$ cat config.mk
export PLATFORM = ihp-sg13g2
export DESIGN_NAME = mem_arbiter
export DESIGN_NICKNAME = d
export VERILOG_FILES = /design/src/rtl/mem_arbiter.sv
export SDC_FILE = /design/constraint.sdc
export NUM_CORES = 1
export LEC_CHECK = 0
export ABC_AREA = 1
export BUFFER_PORTS_ARGS = -buffer_cell sg13g2_buf_2
export CAP_MARGIN = 10
export CORE_AREA = 30 30 182 185
export CTS_CLUSTER_SIZE = 8
export DETAILED_ROUTE_END_ITERATION = 6
export DIE_AREA = 0 0 212 215
export GPL_ROUTABILITY_DRIVEN = 0
export PLACE_DENSITY = 0.95
export SLEW_MARGIN = 20
export SYNTH_ARGS = -nofsm -noshare
export SYNTH_HDL_FRONTEND = slang
export SYNTH_SLANG_ARGS = --single-unit
$ cat constraint.sdc
create_clock -name clk -period 1.9 [get_ports clk]
set_clock_uncertainty 0.2 [all_clocks]
set_input_delay 0.19 -clock clk [delete_from_list [all_inputs] [get_ports clk]]
set_output_delay 0.19 -clock clk [all_outputs]
set_load 0.02 [all_outputs]
$ cat src/rtl/mem_arbiter.sv
// mem_arbiter: shares one external memory port between instruction fetch and
// the memory stage. Accesses are serialized through IDLE -> ISSUE -> WAIT -> DONE.
// Data requests win over fetch requests, because the data access belongs to
// the older instruction.
// Optional build macro ARB_STARVE_GUARD_EN: after STARVE_MAX consecutive data
// grants made while fetch is waiting, the next grant is forced to fetch.
module mem_arbiter #(
  parameter int WIDTH      = 32,
  parameter int STARVE_MAX = 4
) (
  input  logic             clk,
  input  logic             rst,
  input  logic             f_req,
  input  logic [WIDTH-1:0] f_addr,
  output logic [WIDTH-1:0] f_rdata,
  output logic             f_ready,
  input  logic             d_req,
  input  logic             d_we,
  input  logic [2:0]       d_mode,
  input  logic [WIDTH-1:0] d_addr,
  input  logic [WIDTH-1:0] d_wdata,
  output logic [WIDTH-1:0] d_rdata,
  output logic             d_ready,
  output logic             mem_req,
  output logic             mem_we,
  output logic [2:0]       mem_mode,
  output logic [WIDTH-1:0] mem_addr,
  output logic [WIDTH-1:0] mem_wdata,
  input  logic             mem_gnt,
  input  logic             mem_rvalid,
  input  logic [WIDTH-1:0] mem_rdata,
  output logic             stall_f,
  output logic             stall_m,
  output logic             busy
);

  typedef enum logic [1:0] {IDLE, ISSUE, WAIT, DONE} state_t;

  state_t state, state_nxt;
  logic   owner_d;   // 1: current access belongs to the memory stage
  logic   grant_d;   // arbitration result, only meaningful in IDLE
  logic   arb;       // an access is being started this cycle

  assign arb = (state == IDLE) && (f_req || d_req);

`ifdef ARB_STARVE_GUARD_EN
  localparam int CW = $clog2(STARVE_MAX + 1);
  logic [CW-1:0] starve_cnt;

  assign grant_d = d_req && !(f_req && (starve_cnt == CW'(STARVE_MAX)));

  // count data grants taken while fetch was also waiting
  always_ff @(posedge clk) begin
    if (rst)
      starve_cnt <= '0;
    else if (arb) begin
      if (grant_d && f_req) starve_cnt <= starve_cnt + 1'b1;
      else                  starve_cnt <= '0;
    end
  end
`else
  assign grant_d = d_req;
`endif

  // state register
  always_ff @(posedge clk) begin
    if (rst) state <= IDLE;
    else     state <= state_nxt;
  end

  // next state and handshake outputs
  always_comb begin
    state_nxt = state;
    mem_req   = 1'b0;
    f_ready   = 1'b0;
    d_ready   = 1'b0;
    busy      = 1'b1;
    case (state)
      IDLE: begin
        busy = 1'b0;
        if (f_req || d_req) state_nxt = ISSUE;
      end
      ISSUE: begin
        mem_req = 1'b1;
        if (mem_gnt) state_nxt = WAIT;
      end
      WAIT: begin
        if (mem_rvalid) state_nxt = DONE;
      end
      DONE: begin
        f_ready   = !owner_d;
        d_ready   = owner_d;
        state_nxt = IDLE;
      end
      default: state_nxt = IDLE;
    endcase
  end

  // latch the winner's request; fields stay stable until the next grant.
  // Fetches have no store data, so wdata is zeroed for them.
  always_ff @(posedge clk) begin
    if (rst) begin
      owner_d   <= 1'b0;
      mem_we    <= 1'b0;
      mem_mode  <= 3'b000;
      mem_addr  <= '0;
      mem_wdata <= '0;
    end else if (arb) begin
      owner_d   <= grant_d;
      mem_we    <= grant_d && d_we;
      mem_mode  <= grant_d ? d_mode : 3'b010;
      mem_addr  <= grant_d ? d_addr : f_addr;
      mem_wdata <= grant_d ? d_wdata : '0;
    end
  end

  // capture returned read data for loads and fetches; stores leave it alone
  always_ff @(posedge clk) begin
    if (rst) begin
      f_rdata <= '0;
      d_rdata <= '0;
    end else if (state == WAIT && mem_rvalid && !mem_we) begin
      if (owner_d) d_rdata <= mem_rdata;
      else         f_rdata <= mem_rdata;
    end
  end

  assign stall_f = f_req && !f_ready;
  assign stall_m = d_req && !d_ready;

endmodule
## After elaboration in Yosys (flattened, before gate mapping)

Cells that the tools add are included.
Widths: inputs -> output; s select.

- Flip-flop bits (word level): 135
- Input port bits: 138
- Output and inout port bits: 138
- Word-level logic and storage cells: 41

- Eq/ne operators: 6
- Mux-type cells: 11
- Bitwise gates (word level): 1
- Reductions and logical operators: 15

Operators with widths:

| cell | count |
|---|---|
| $mux 32 | 2 |
| $pmux 2 s4 | 1 |
| $logic_and 1x1->1 | 6 |
| $mux 2 | 3 |
| $eq 2x2->1 const B | 2 |
| $logic_not 1->1 | 4 |
| $mux 1 | 4 |
| $ne 2x2->1 const B | 2 |
| $reduce_and 2->1 | 2 |
| $mux 3 | 1 |
| $reduce_and 3->1 | 1 |
| $eq 2x1->1 const B | 1 |
| $logic_not 2->1 | 1 |
| $ne 2x1->1 const B | 1 |
| $logic_or 1x1->1 | 1 |
| $not 1->1 | 1 |

## Logic depth before layout (Yosys ltp)

Gate-level depths: netlist (run 1).

- Word-level depth: 4
- Gate-level depth with buffers: 8
- Mapped depth without buffers: 6

## Worst setup path before layout (run 1)

Ideal clock, no wire load.

- Kind: reg2out
- Start: register owner_d
- End: output stall_m
- Data arrival time: 0.767 ns
- Data required time: 1.510 ns
- Slack: 0.743 ns
- Cell stages (with the launch flop): 6
- Path buffers: 2
- Cells stage by stage: dfrbpq_1 buf_2 inv_2 buf_2 nor2_1 nor2_1

- Longest elaborated chain between the ends: 3

RTL lines:

| what | RTL line | text |
|---|---|---|
| start, declared | 40 | `logic owner_d;` |
| start signal, assigned | 109 | `owner_d <= grant_d;` |
| $mux 1 | 78 | `case (state)` |
| net d_ready | 23 | `output logic d_ready,` |
| $logic_not 1->1 | 129 | `assign stall_m = d_req && !d_ready;` |
| $logic_and 1x1->1 | 129 |  |
| end, declared | 33 | `output logic stall_m,` |

The timed path passes the listed nets, and every way through them passes these cells.

## Final worst setup path (run 1)

- Start: register state[1]
- End: register mem_addr[12]

- Longest elaborated chain between the ends: 2

RTL lines:

| what | RTL line | text |
|---|---|---|
| start, declared | 39 | `state_t state, state_nxt;` |
| start signal, assigned | 68 | `else state <= state_nxt;` |
| $logic_not 2->1 | 44 | `assign arb = (state == IDLE) && (f_req \|\| d_req);` |
| $logic_and 1x1->1 | 44 |  |
| end signal, assigned | 112 | `mem_addr <= grant_d ? d_addr : f_addr;` |
| end, declared | 27 | `output logic [WIDTH-1:0] mem_addr,` |

No other way between the ends.
A chain may end at the register's enable or synchronous reset.

==> metrics.txt, run 1 <==
multi-input logic area=roughly 0.0047 sq mm; CTS Buffer Depth=3; post-layout util=0.860; Boundary Pins=approximately 280; RR Endpoint=mem_addr[12]; initial antenna violation count=0; clock latency on the worst-skew pair=about 370 ps; Seq cells post-synth=about 140; CTS resizes=0; GR Util All Layers=0.139; Register Area=between 0.006 and 0.007 sq mm; Hold Startpoint=d_req; final antenna-violating net count=0; Critical Path End Type=flop; WL per Instance=34.8 um; global route overflow=0; warnings from Yosys=1; critical path required time=around 2000 ps; largest net degree at the start of global routing=17; final setup vio count=0; status=finished with violations; Mapped Area=0.0125 sq mm; failing checks=fanout limit; Rel. slew slack=0.877; TritonCTS clock tree=built; sequential-to-total area share from yosys stat=0.530; Leak=roughly 430 nW; die span in y=215 um; Root Buffer=buf_8; share of layout cells above drive strength 1=0.250; Clk pin slew, worst setup/hold paths=about 30 ps; Rows=40; Sink Count=between 100 and 150; Mapped Cells=between 800 and 900; vias=a little under 9k; hold crit path type=input pin to flop; worst-path maximum fanout=8; Die Area=about 0.046 sq mm; Core Area=around 0.023 sq mm; max_cap viols=0; worst slew pin tran=about 310 ps; Max rail drop VDD=approximately 0.0073 V; FMAX=around 0.56 GHz; n_diodes=0; initial core utilization=0.544; Synth area leaders=dfrbpq_1, nand2_1, nand3_1; Total Power=roughly 9 mW; fin. max-slew vios=0; final worst slack=roughly 110 ps; area leader, netlist=dfrbpq_1; Hold Path Sink=mem_wdata[17]; CTS buffer count=a little under 50; Tapcells=0; worst setup path category=flop to flop; Post-Syn Area per Cell=about 15 sq um; Tmin final=about 1800 ps; Initial DRC Count=around 1.0k; Hold Path Cell Cnt=4; CP Launch Type=flop; die width=about 210 um; area share of the largest cell type after synthesis=0.530; vias in the first global route=around 8.4k; first-pass GRT wire length=a little under 70 mm; # DRC=0; Synth cell types=20; Worst Path Arrival=between 1500 and 2000 ps; Routed WL=~50 mm; number of H-tree levels=5; pre-CTS setup slack=approximately 310 ps; Post-synth top cells=dfrbpq_1, nand2_1, nand3_1; Initial DRT Pass Iterations=5; Pwr Density=~450 mW/mm^2; period utilisation layout=0.943; unrepaired setup endpoints after global routing=no; Crit Reg-Reg Startpoint=state[1]; main flop type after synthesis=dfrbpq_1; hold_ws=97.5 ps; Area Growth Syn to Fin=58.0%; port bufs=~280; vias per cell=6.09; worst reg2reg path depth=7; fillers=625; r2r setup slk=about 110 ps; layout net count=around 1.6k; final hold vios=0; pins over their fanout limit=1; Detail Placement HPWL=28.9 mm; Sum Neg Setup Slack=0 ps
registers in the layout, indices dropped and copies added, names as in the netlist:
register / cells
mem_wdata: 32
mem_we: 1
mem_mode: 3
mem_addr: 32
state: 2
f_rdata: 32
owner_d: 1
d_rdata: 32
worst max-delay path, stage by stage, from the launching register on:
cell	delay, ps
dfrbpq_1	230
nor2_2	110
o21ai_1	190
inv_2	150
buf_1	200
nor2_1	70
nor3_1	120
dlygate4sd3_1	410
how the worst max path moves through the flow:
stage          startpoint      endpoint  cells after the start
2_1_floorplan     owner_d       stall_m                      5
3_3_place_gp   mem_rvalid   d_rdata[15]                      9
3_5_place_dp     state[1]   d_rdata[17]                      8
4_1_cts          state[1]        mem_we                      7
5_1_grt          state[1]        mem_we                      7
6_report         state[1]  mem_addr[12]                      7
cells in the final DEF (no fill, tap or decap), types with 33 or more instances in the layout:
cell type | synthesis | final
nand3_1 | 99 | 99
tiehi | 1 | 135
a21oi_1 | 37 | 37
nor2b_1 | 64 | 64
dlygate4sd3_1 | 0 | 138
nor2_1 | 71 | 71
nor3_1 | 34 | 34
buf_1 | 16 | 92
o21ai_1 | 35 | 35
nand2b_1 | 35 | 35
buf_8 | 9 | 33
buf_2 | 28 | 277
inv_1 | 71 | 78
dfrbpq_1 | 135 | 135
nand2_1 | 135 | 135
routing by layer:
| metal | routed length, um | global-route usage | vias to the layer above |
|---|---|---|---|
| Metal5 | 152 | 0 | - |
| Metal4 | 7320 | 0.0340 | 30 |
| Metal3 | 20600 | 0.201 | 885 |
| Metal2 | 22400 | 0.341 | 4109 |
| Metal1 | - | - | 3818 |
cells by family after synthesis:
logic type	Yosys count	synth area share
and+or+nand+nor	473	0.327
buffers and inverters	136	0.0898
DFF	135	0.530
AOI/OAI and AO/OA	72	0.0523
other	1	0.000581
layout make-up:
type,instances,share of cell area
Clock inverter,7,0.00193
Clock buffer,49,0.0763
Sequential cell,135,0.335
Multi-Input combinational cell,545,0.240
Tie cell,135,0.0497
Timing Repair Buffer,507,0.276
Inverter,74,0.0207
power by group:
group          internal, mW  total (mW)  switching, mW
Sequential             4.05        4.13         0.0779
Combinational         0.488        1.13          0.643
Clock                  2.51        3.65           1.15
stage by stage:
step / cells / cell area, sq um
after CTS: 1446 / 19700
after floorplan: 951 / 13500
after global placement: 1252 / 15900
after detailed placement: 1252 / 15900
final: 1452 / 19700
after global routing: 1452 / 19700
what timing repair did:
action | 4_1_cts | 5_1_grt
hold buffers | 138 | 0
endpoints found under the hold margin | 134 | 0
setup buffers | 0 | 6
setup endpoints to repair | 0 | 2
No activity file was read; power rests on OpenSTA's default activity.
==> run 2, diff against run 1 <==
--- a/config.mk
+++ b/config.mk
@@ -9,10 +9,10 @@
 export BUFFER_PORTS_ARGS = -buffer_cell sg13g2_buf_2
 export CAP_MARGIN = 10
-export CORE_AREA = 30 30 182 185
+export CORE_AREA = 30 30 189 192
 export CTS_CLUSTER_SIZE = 8
 export DETAILED_ROUTE_END_ITERATION = 6
-export DIE_AREA = 0 0 212 215
+export DIE_AREA = 0 0 219 222
 export GPL_ROUTABILITY_DRIVEN = 0
-export PLACE_DENSITY = 0.95
+export PLACE_DENSITY = 0.89
 export SLEW_MARGIN = 20
 export SYNTH_ARGS = -nofsm -noshare
==> constraint.sdc (replaced) <==
create_clock -name clk -period 1.9 [get_ports clk]
set_clock_uncertainty 0.2 [all_clocks]
set_input_delay 0.285 -clock clk [delete_from_list [all_inputs] [get_ports clk]]
set_output_delay 0.285 -clock clk [all_outputs]
set_load 0.02 [all_outputs]
==> run 2 against run 1 <==
The run still ends with fanout limit unresolved; die area is 6.7% higher; register-to-register slack is essentially flat; total power down 1.6%; flip-flop and latch count is the same; critical path depth is the same; sequential share of layout area grew 0.61 points; setup slack got worse by 14 ps; hold slack lost 71 ps; sequential power about the same.
==> metrics.txt, run 2 (synthesis results as in run 1) <==
FMAX=0.554 GHz; fin. max-slew vios=0; layout net count=approximately 1.6k; slowest CP cell=dlygate4sd3_1; Rows=42; worst-path maximum fanout=8; CP Launch Type=flop; final antenna-violating net count=0; Pwr Density=~450 mW/mm^2; clock latency on the worst-skew pair=370 ps; port bufs=275; die span in y=between 200 and 250 um; Tmin final=roughly 1800 ps; most common cell after layout, fill and taps aside=buf_2; Worst Path Arrival=1860 ps; Detail Placement HPWL=28.1 mm; Leak=562 nW; Sum Neg Setup Slack=0 ps; period utilisation layout=0.951; Initial DRT Pass Iterations=5; WL per Instance=roughly 31 um; Sequential Power Share=0.470; pre-CTS setup slack=259 ps; CTS Buffer Depth=3; worst slew pin tran=273 ps; Root Buffer=buf_8; hold crit path type=input pin to flop; die width=approximately 220 um; Net Sw Frac=0.200; first-pass GRT wire length=63.9 mm; Sink Count=approximately 140; pins over their fanout limit=1; Max rail drop VDD=0.00661 V; initial antenna violation count=0; Routed WL=between 40 and 50 mm; # DRC=0; final hold vios=0; vias per cell=approximately 5.7; Initial DRC Count=around 720; largest net degree at the start of global routing=17; Rel. slew slack=0.891; final setup vio count=0; CP peak stage delay=between 300 and 400 ps; Tapcells=0; commonest non-fill, non-tap cells in the layout=buf_2, nand2_1, dfrbpq_1, tiehi, dlygate4sd3_1; unrepaired setup endpoints after global routing=no; GR Util All Layers=0.121; Critical Path End Type=flop; initial core utilization=0.496; Clk pin slew, worst setup/hold paths=approximately 30 ps; failing checks=fanout limit; number of H-tree levels=5; Clk pwr share=0.412; max_cap viols=0; crit-path cells=nor2_2 > o21ai_1 > inv_2 > buf_2 > nor2_1 > nor3_1 > dlygate4sd3_1; Boundary Pins=around 280; n_diodes=0; share of layout cells above drive strength 1=0.258; critical path required time=1950 ps; worst setup path category=flop to flop; P_int=between 7 and 8 mW; vias in the first global route=a little under 8k; global route overflow=0; final worst slack=around 94 ps; Combinational Power Share=0.119; vias=between 8k and 9k; net switching power=around 1.8 mW; Area Growth Syn to Fin=55.2%; Core Area=approximately 0.025 sq mm; CTS buffer count=49; status=finished with violations; Die Area=between 0.04 and 0.05 sq mm; Total Power=slightly below 9 mW; TritonCTS clock tree=built
[run 2: cell types whose count changed in the layout (fill, tap and decap cells not counted), sizes merged]
cell | before | now
buf | 418 | 414
dlygate4sd3 | 138 | 117
[run 2: final timing paths]
| kind | startpoint | endpoint | slack, ps | depth (start not counted) |
|---|---|---|---|---|
| max | state[1] | mem_addr[7] | 90 | 7 |
| min | mem_rdata[29] | f_rdata[29] | 30 | 5 |
| max reg2reg | state[1] | mem_addr[7] | 90 | 7 |
| min reg2reg | mem_wdata[12] | mem_wdata[12] | 100 | 2 |
[run 2: stage by stage]
step	utilization	instances	instance area (sq um)	hold WS, ps
floorplan	-	951	13500	125
global placement	0.632	1253	15900	85.5
detailed placement	0.632	1253	15900	91.0
CTS	0.769	1425	19300	0.563
global route	0.770	1427	19400	13.5
finish	0.770	1427	19400	26.3
[run 2: cell type report]
cell class / count / area (sq um)
inverter: 74 / 408
clock buffer: 49 / 1500
tie: 135 / 980
timing repair buffer: 482 / 5080
clock inverter: 7 / 38.1
fill: 920 / 5780
sequential: 135 / 6610
multi-input combinational: 545 / 4740
[run 2: worst max-delay path, delay by kind of cell (launching register included)]
| kind | cells | cell delay, ps |
|---|---|---|
| flip-flops | 1 | 220 |
| AO/OA/AOI/OAI | 1 | 220 |
| AND/OR/NAND/NOR | 3 | 330 |
| buffers and inverters | 3 | 710 |
[run 2: what timing repair did]
action | in CTS | in global routing
gates resized for setup | 0 | 2
hold buffers | 116 | 1
hold endpoints to repair | 110 | 1
setup endpoints to repair | 0 | 2
setup buffers | 0 | 1
[run 2: per-layer routing]
layer / track usage / vias up / routed length [um]
Metal1: - / 3769 / -
Metal2: 0.313 / 3771 / 22400
Metal3: 0.167 / 562 / 17600
Metal4: 0.0242 / 4 / 4920
Metal5: 0 / - / 11
[run 2: power groups by stage]
stage,Sequential (mW),Clock [mW],Combinational (mW)
floorplan,4.21,0,0.390
global route,4.12,3.77,1.12
global placement,4.13,0,0.777
finish,4.12,3.61,1.04
detailed placement,4.14,0,0.791
CTS,4.11,3.58,0.961
==> run 3, diff against run 2 <==
BUFFER_PORTS_ARGS = unset   (was -buffer_cell sg13g2_buf_2)
DONT_BUFFER_PORTS = 1   (was unset)
PLACE_DENSITY = 0.76   (was 0.89)
==> run 3 against run 2 <==
The flow still finishes with violations (fanout limit); first-iteration DRC count is 28% lower; sequential share of layout area is 3.7 points higher; non-clock buffer count down 250; flip-flop and latch count did not move; sequential power increased by 3%; die area stayed put; maximum frequency decreased by 1.4%; total power fell by 2.3%; highest routed layer unchanged.
==> metrics.txt, run 3 (synthesis results as in run 1) <==
port bufs=0; CP endpoint=mem_wdata[24]; clock latency on the worst-skew pair=370 ps; vias in the first global route=6551; Worst Path Arrival=around 1900 ps; first-pass GRT wire length=54.7 mm; final antenna-violating net count=0; Root Buffer=buf_8; final hold vios=0; Tapcells=0; Clk pin slew, worst setup/hold paths=30 ps; Initial DRC Count=518; global route overflow=0; Sum Neg Setup Slack=0 ps; CTS buffer count=slightly below 50; number of H-tree levels=5; critical path launch point=state[1]; Rows=42; largest net degree at the start of global routing=102; status=finished with violations; RR Endpoint=mem_wdata[24]; die span in y=~220 um; final setup vio count=0; failing checks=fanout limit; WL per Instance=approximately 33 um; layout net count=1310; initial antenna violation count=0; critical path required time=approximately 2000 ps; Crit Reg-Reg Startpoint=state[1]; worst slew pin tran=~320 ps; Leak=649 nW; CP Launch Type=flop; Detail Placement HPWL=about 25 mm; Die Area=~0.049 sq mm; final worst slack=~67 ps; Max rail drop VDD=approximately 0.016 V; FMAX=0.546 GHz; n_diodes=0; vias per cell=slightly below 6; # DRC=0; most common cell after layout, fill and taps aside=dlygate4sd3_1; fin. max-slew vios=0; r2r setup slk=70 ps; Critical Path End Type=flop; CTS Buffer Depth=3; Metal3 wire length=roughly 16 mm; post-layout util=0.694; Routed Metal4 length=2.75 mm; initial core utilization=0.496; share of layout cells above drive strength 1=0.0841; period utilisation layout=0.965; vias=around 6.9k; worst reg2reg path depth=7; Total Power=8.56 mW; Area Growth Syn to Fin=39.9%; pre-CTS setup slack=376 ps; Boundary Pins=about 280; die width=219 um; TritonCTS clock tree=built; GR Util All Layers=0.103; Pwr Density=~500 mW/mm^2; Rel. slew slack=0.872; pins over their fanout limit=1; commonest non-fill, non-tap cells in the layout=dlygate4sd3_1, nand2_1, dfrbpq_1, tiehi, nand3_1; Core Area=between 0.02 and 0.03 sq mm; Routed WL=about 38 mm; Sink Count=between 100 and 150; worst setup path category=flop to flop; max_cap viols=0; Initial DRT Pass Iterations=5; Metal2 WL=between 15 and 20 mm; Tmin final=1830 ps; hold crit path type=input pin to flop; worst-path maximum fanout=8
## run 3: cell types whose count changed in the layout (fill, tap and decap cells not counted)
cell and delta:
inv_2 -1, buf_2 -271, buf_1 -23, dlygate4sd3_1 +41
dlygate4sd2_1 +1, inv_4 +1, buf_4 +2
## run 3: timing repair
action | in CTS | in global routing
setup endpoints to repair | 0 | 28
setup buffers | 0 | 5
resized for setup | 0 | 13
endpoints found under the hold margin | 135 | 0
hold buffers | 159 | 0
## run 3: through the flow
stage          std cells  cell area [sq um]  hold slack [ps]
2_1_floorplan        951              13500              125
3_3_place_gp         951              13200              165
3_5_place_dp         951              13200              170
4_1_cts             1166              17300             25.0
5_1_grt             1177              17500             36.9
6_report            1177              17500             28.5
## run 3: worst min-delay path by stage
| stage | start | endpoint | slack (ps) | cells past startpoint |
|---|---|---|---|---|
| floorplan | mem_mode[1] | mem_mode[1] | 120 | 2 |
| global placement | mem_wdata[23] | mem_wdata[23] | 170 | 2 |
| detailed placement | mem_wdata[29] | mem_wdata[29] | 170 | 2 |
| CTS | f_req | mem_addr[2] | 20 | 4 |
| global route | f_req | mem_addr[14] | 40 | 4 |
| finish | f_req | mem_addr[14] | 30 | 4 |
## run 3: worst max-delay path, stage by stage (launching register included)
cell and delay, ps:
dfrbpq_1 220, nor2_2 120, buf_1 110, buf_4 130, nand3_1 80, dlygate4sd3_1 400, a21oi_1 70, dlygate4sd3_1 370
## run 3: cell type report
class | instances | area, sq um
Clock buffer | 49 | 1500
Clock inverter | 7 | 38.1
Fill cell | 1043 | 7690
Inverter | 74 | 412
Multi-Input combinational cell | 545 | 4740
Sequential cell | 135 | 6610
Tie cell | 135 | 980
Timing Repair Buffer | 232 | 3170
## run 3: routing by layer
| layer | track usage | up-vias | share of wire |
|---|---|---|---|
| Metal5 | 0 | - | 0.0018 |
| Metal1 | - | 3259 | - |
| Metal3 | 0.153 | 384 | 0.42 |
| Metal4 | 0.00572 | 8 | 0.072 |
| Metal2 | 0.267 | 3220 | 0.50 |
## run 3: power by group
group          switching, mW  internal, mW  total [mW]
combinational          0.361         0.387       0.748
clock                   1.07          2.50        3.57
sequential             0.189          4.05        4.24
total                   1.62          6.94        8.56
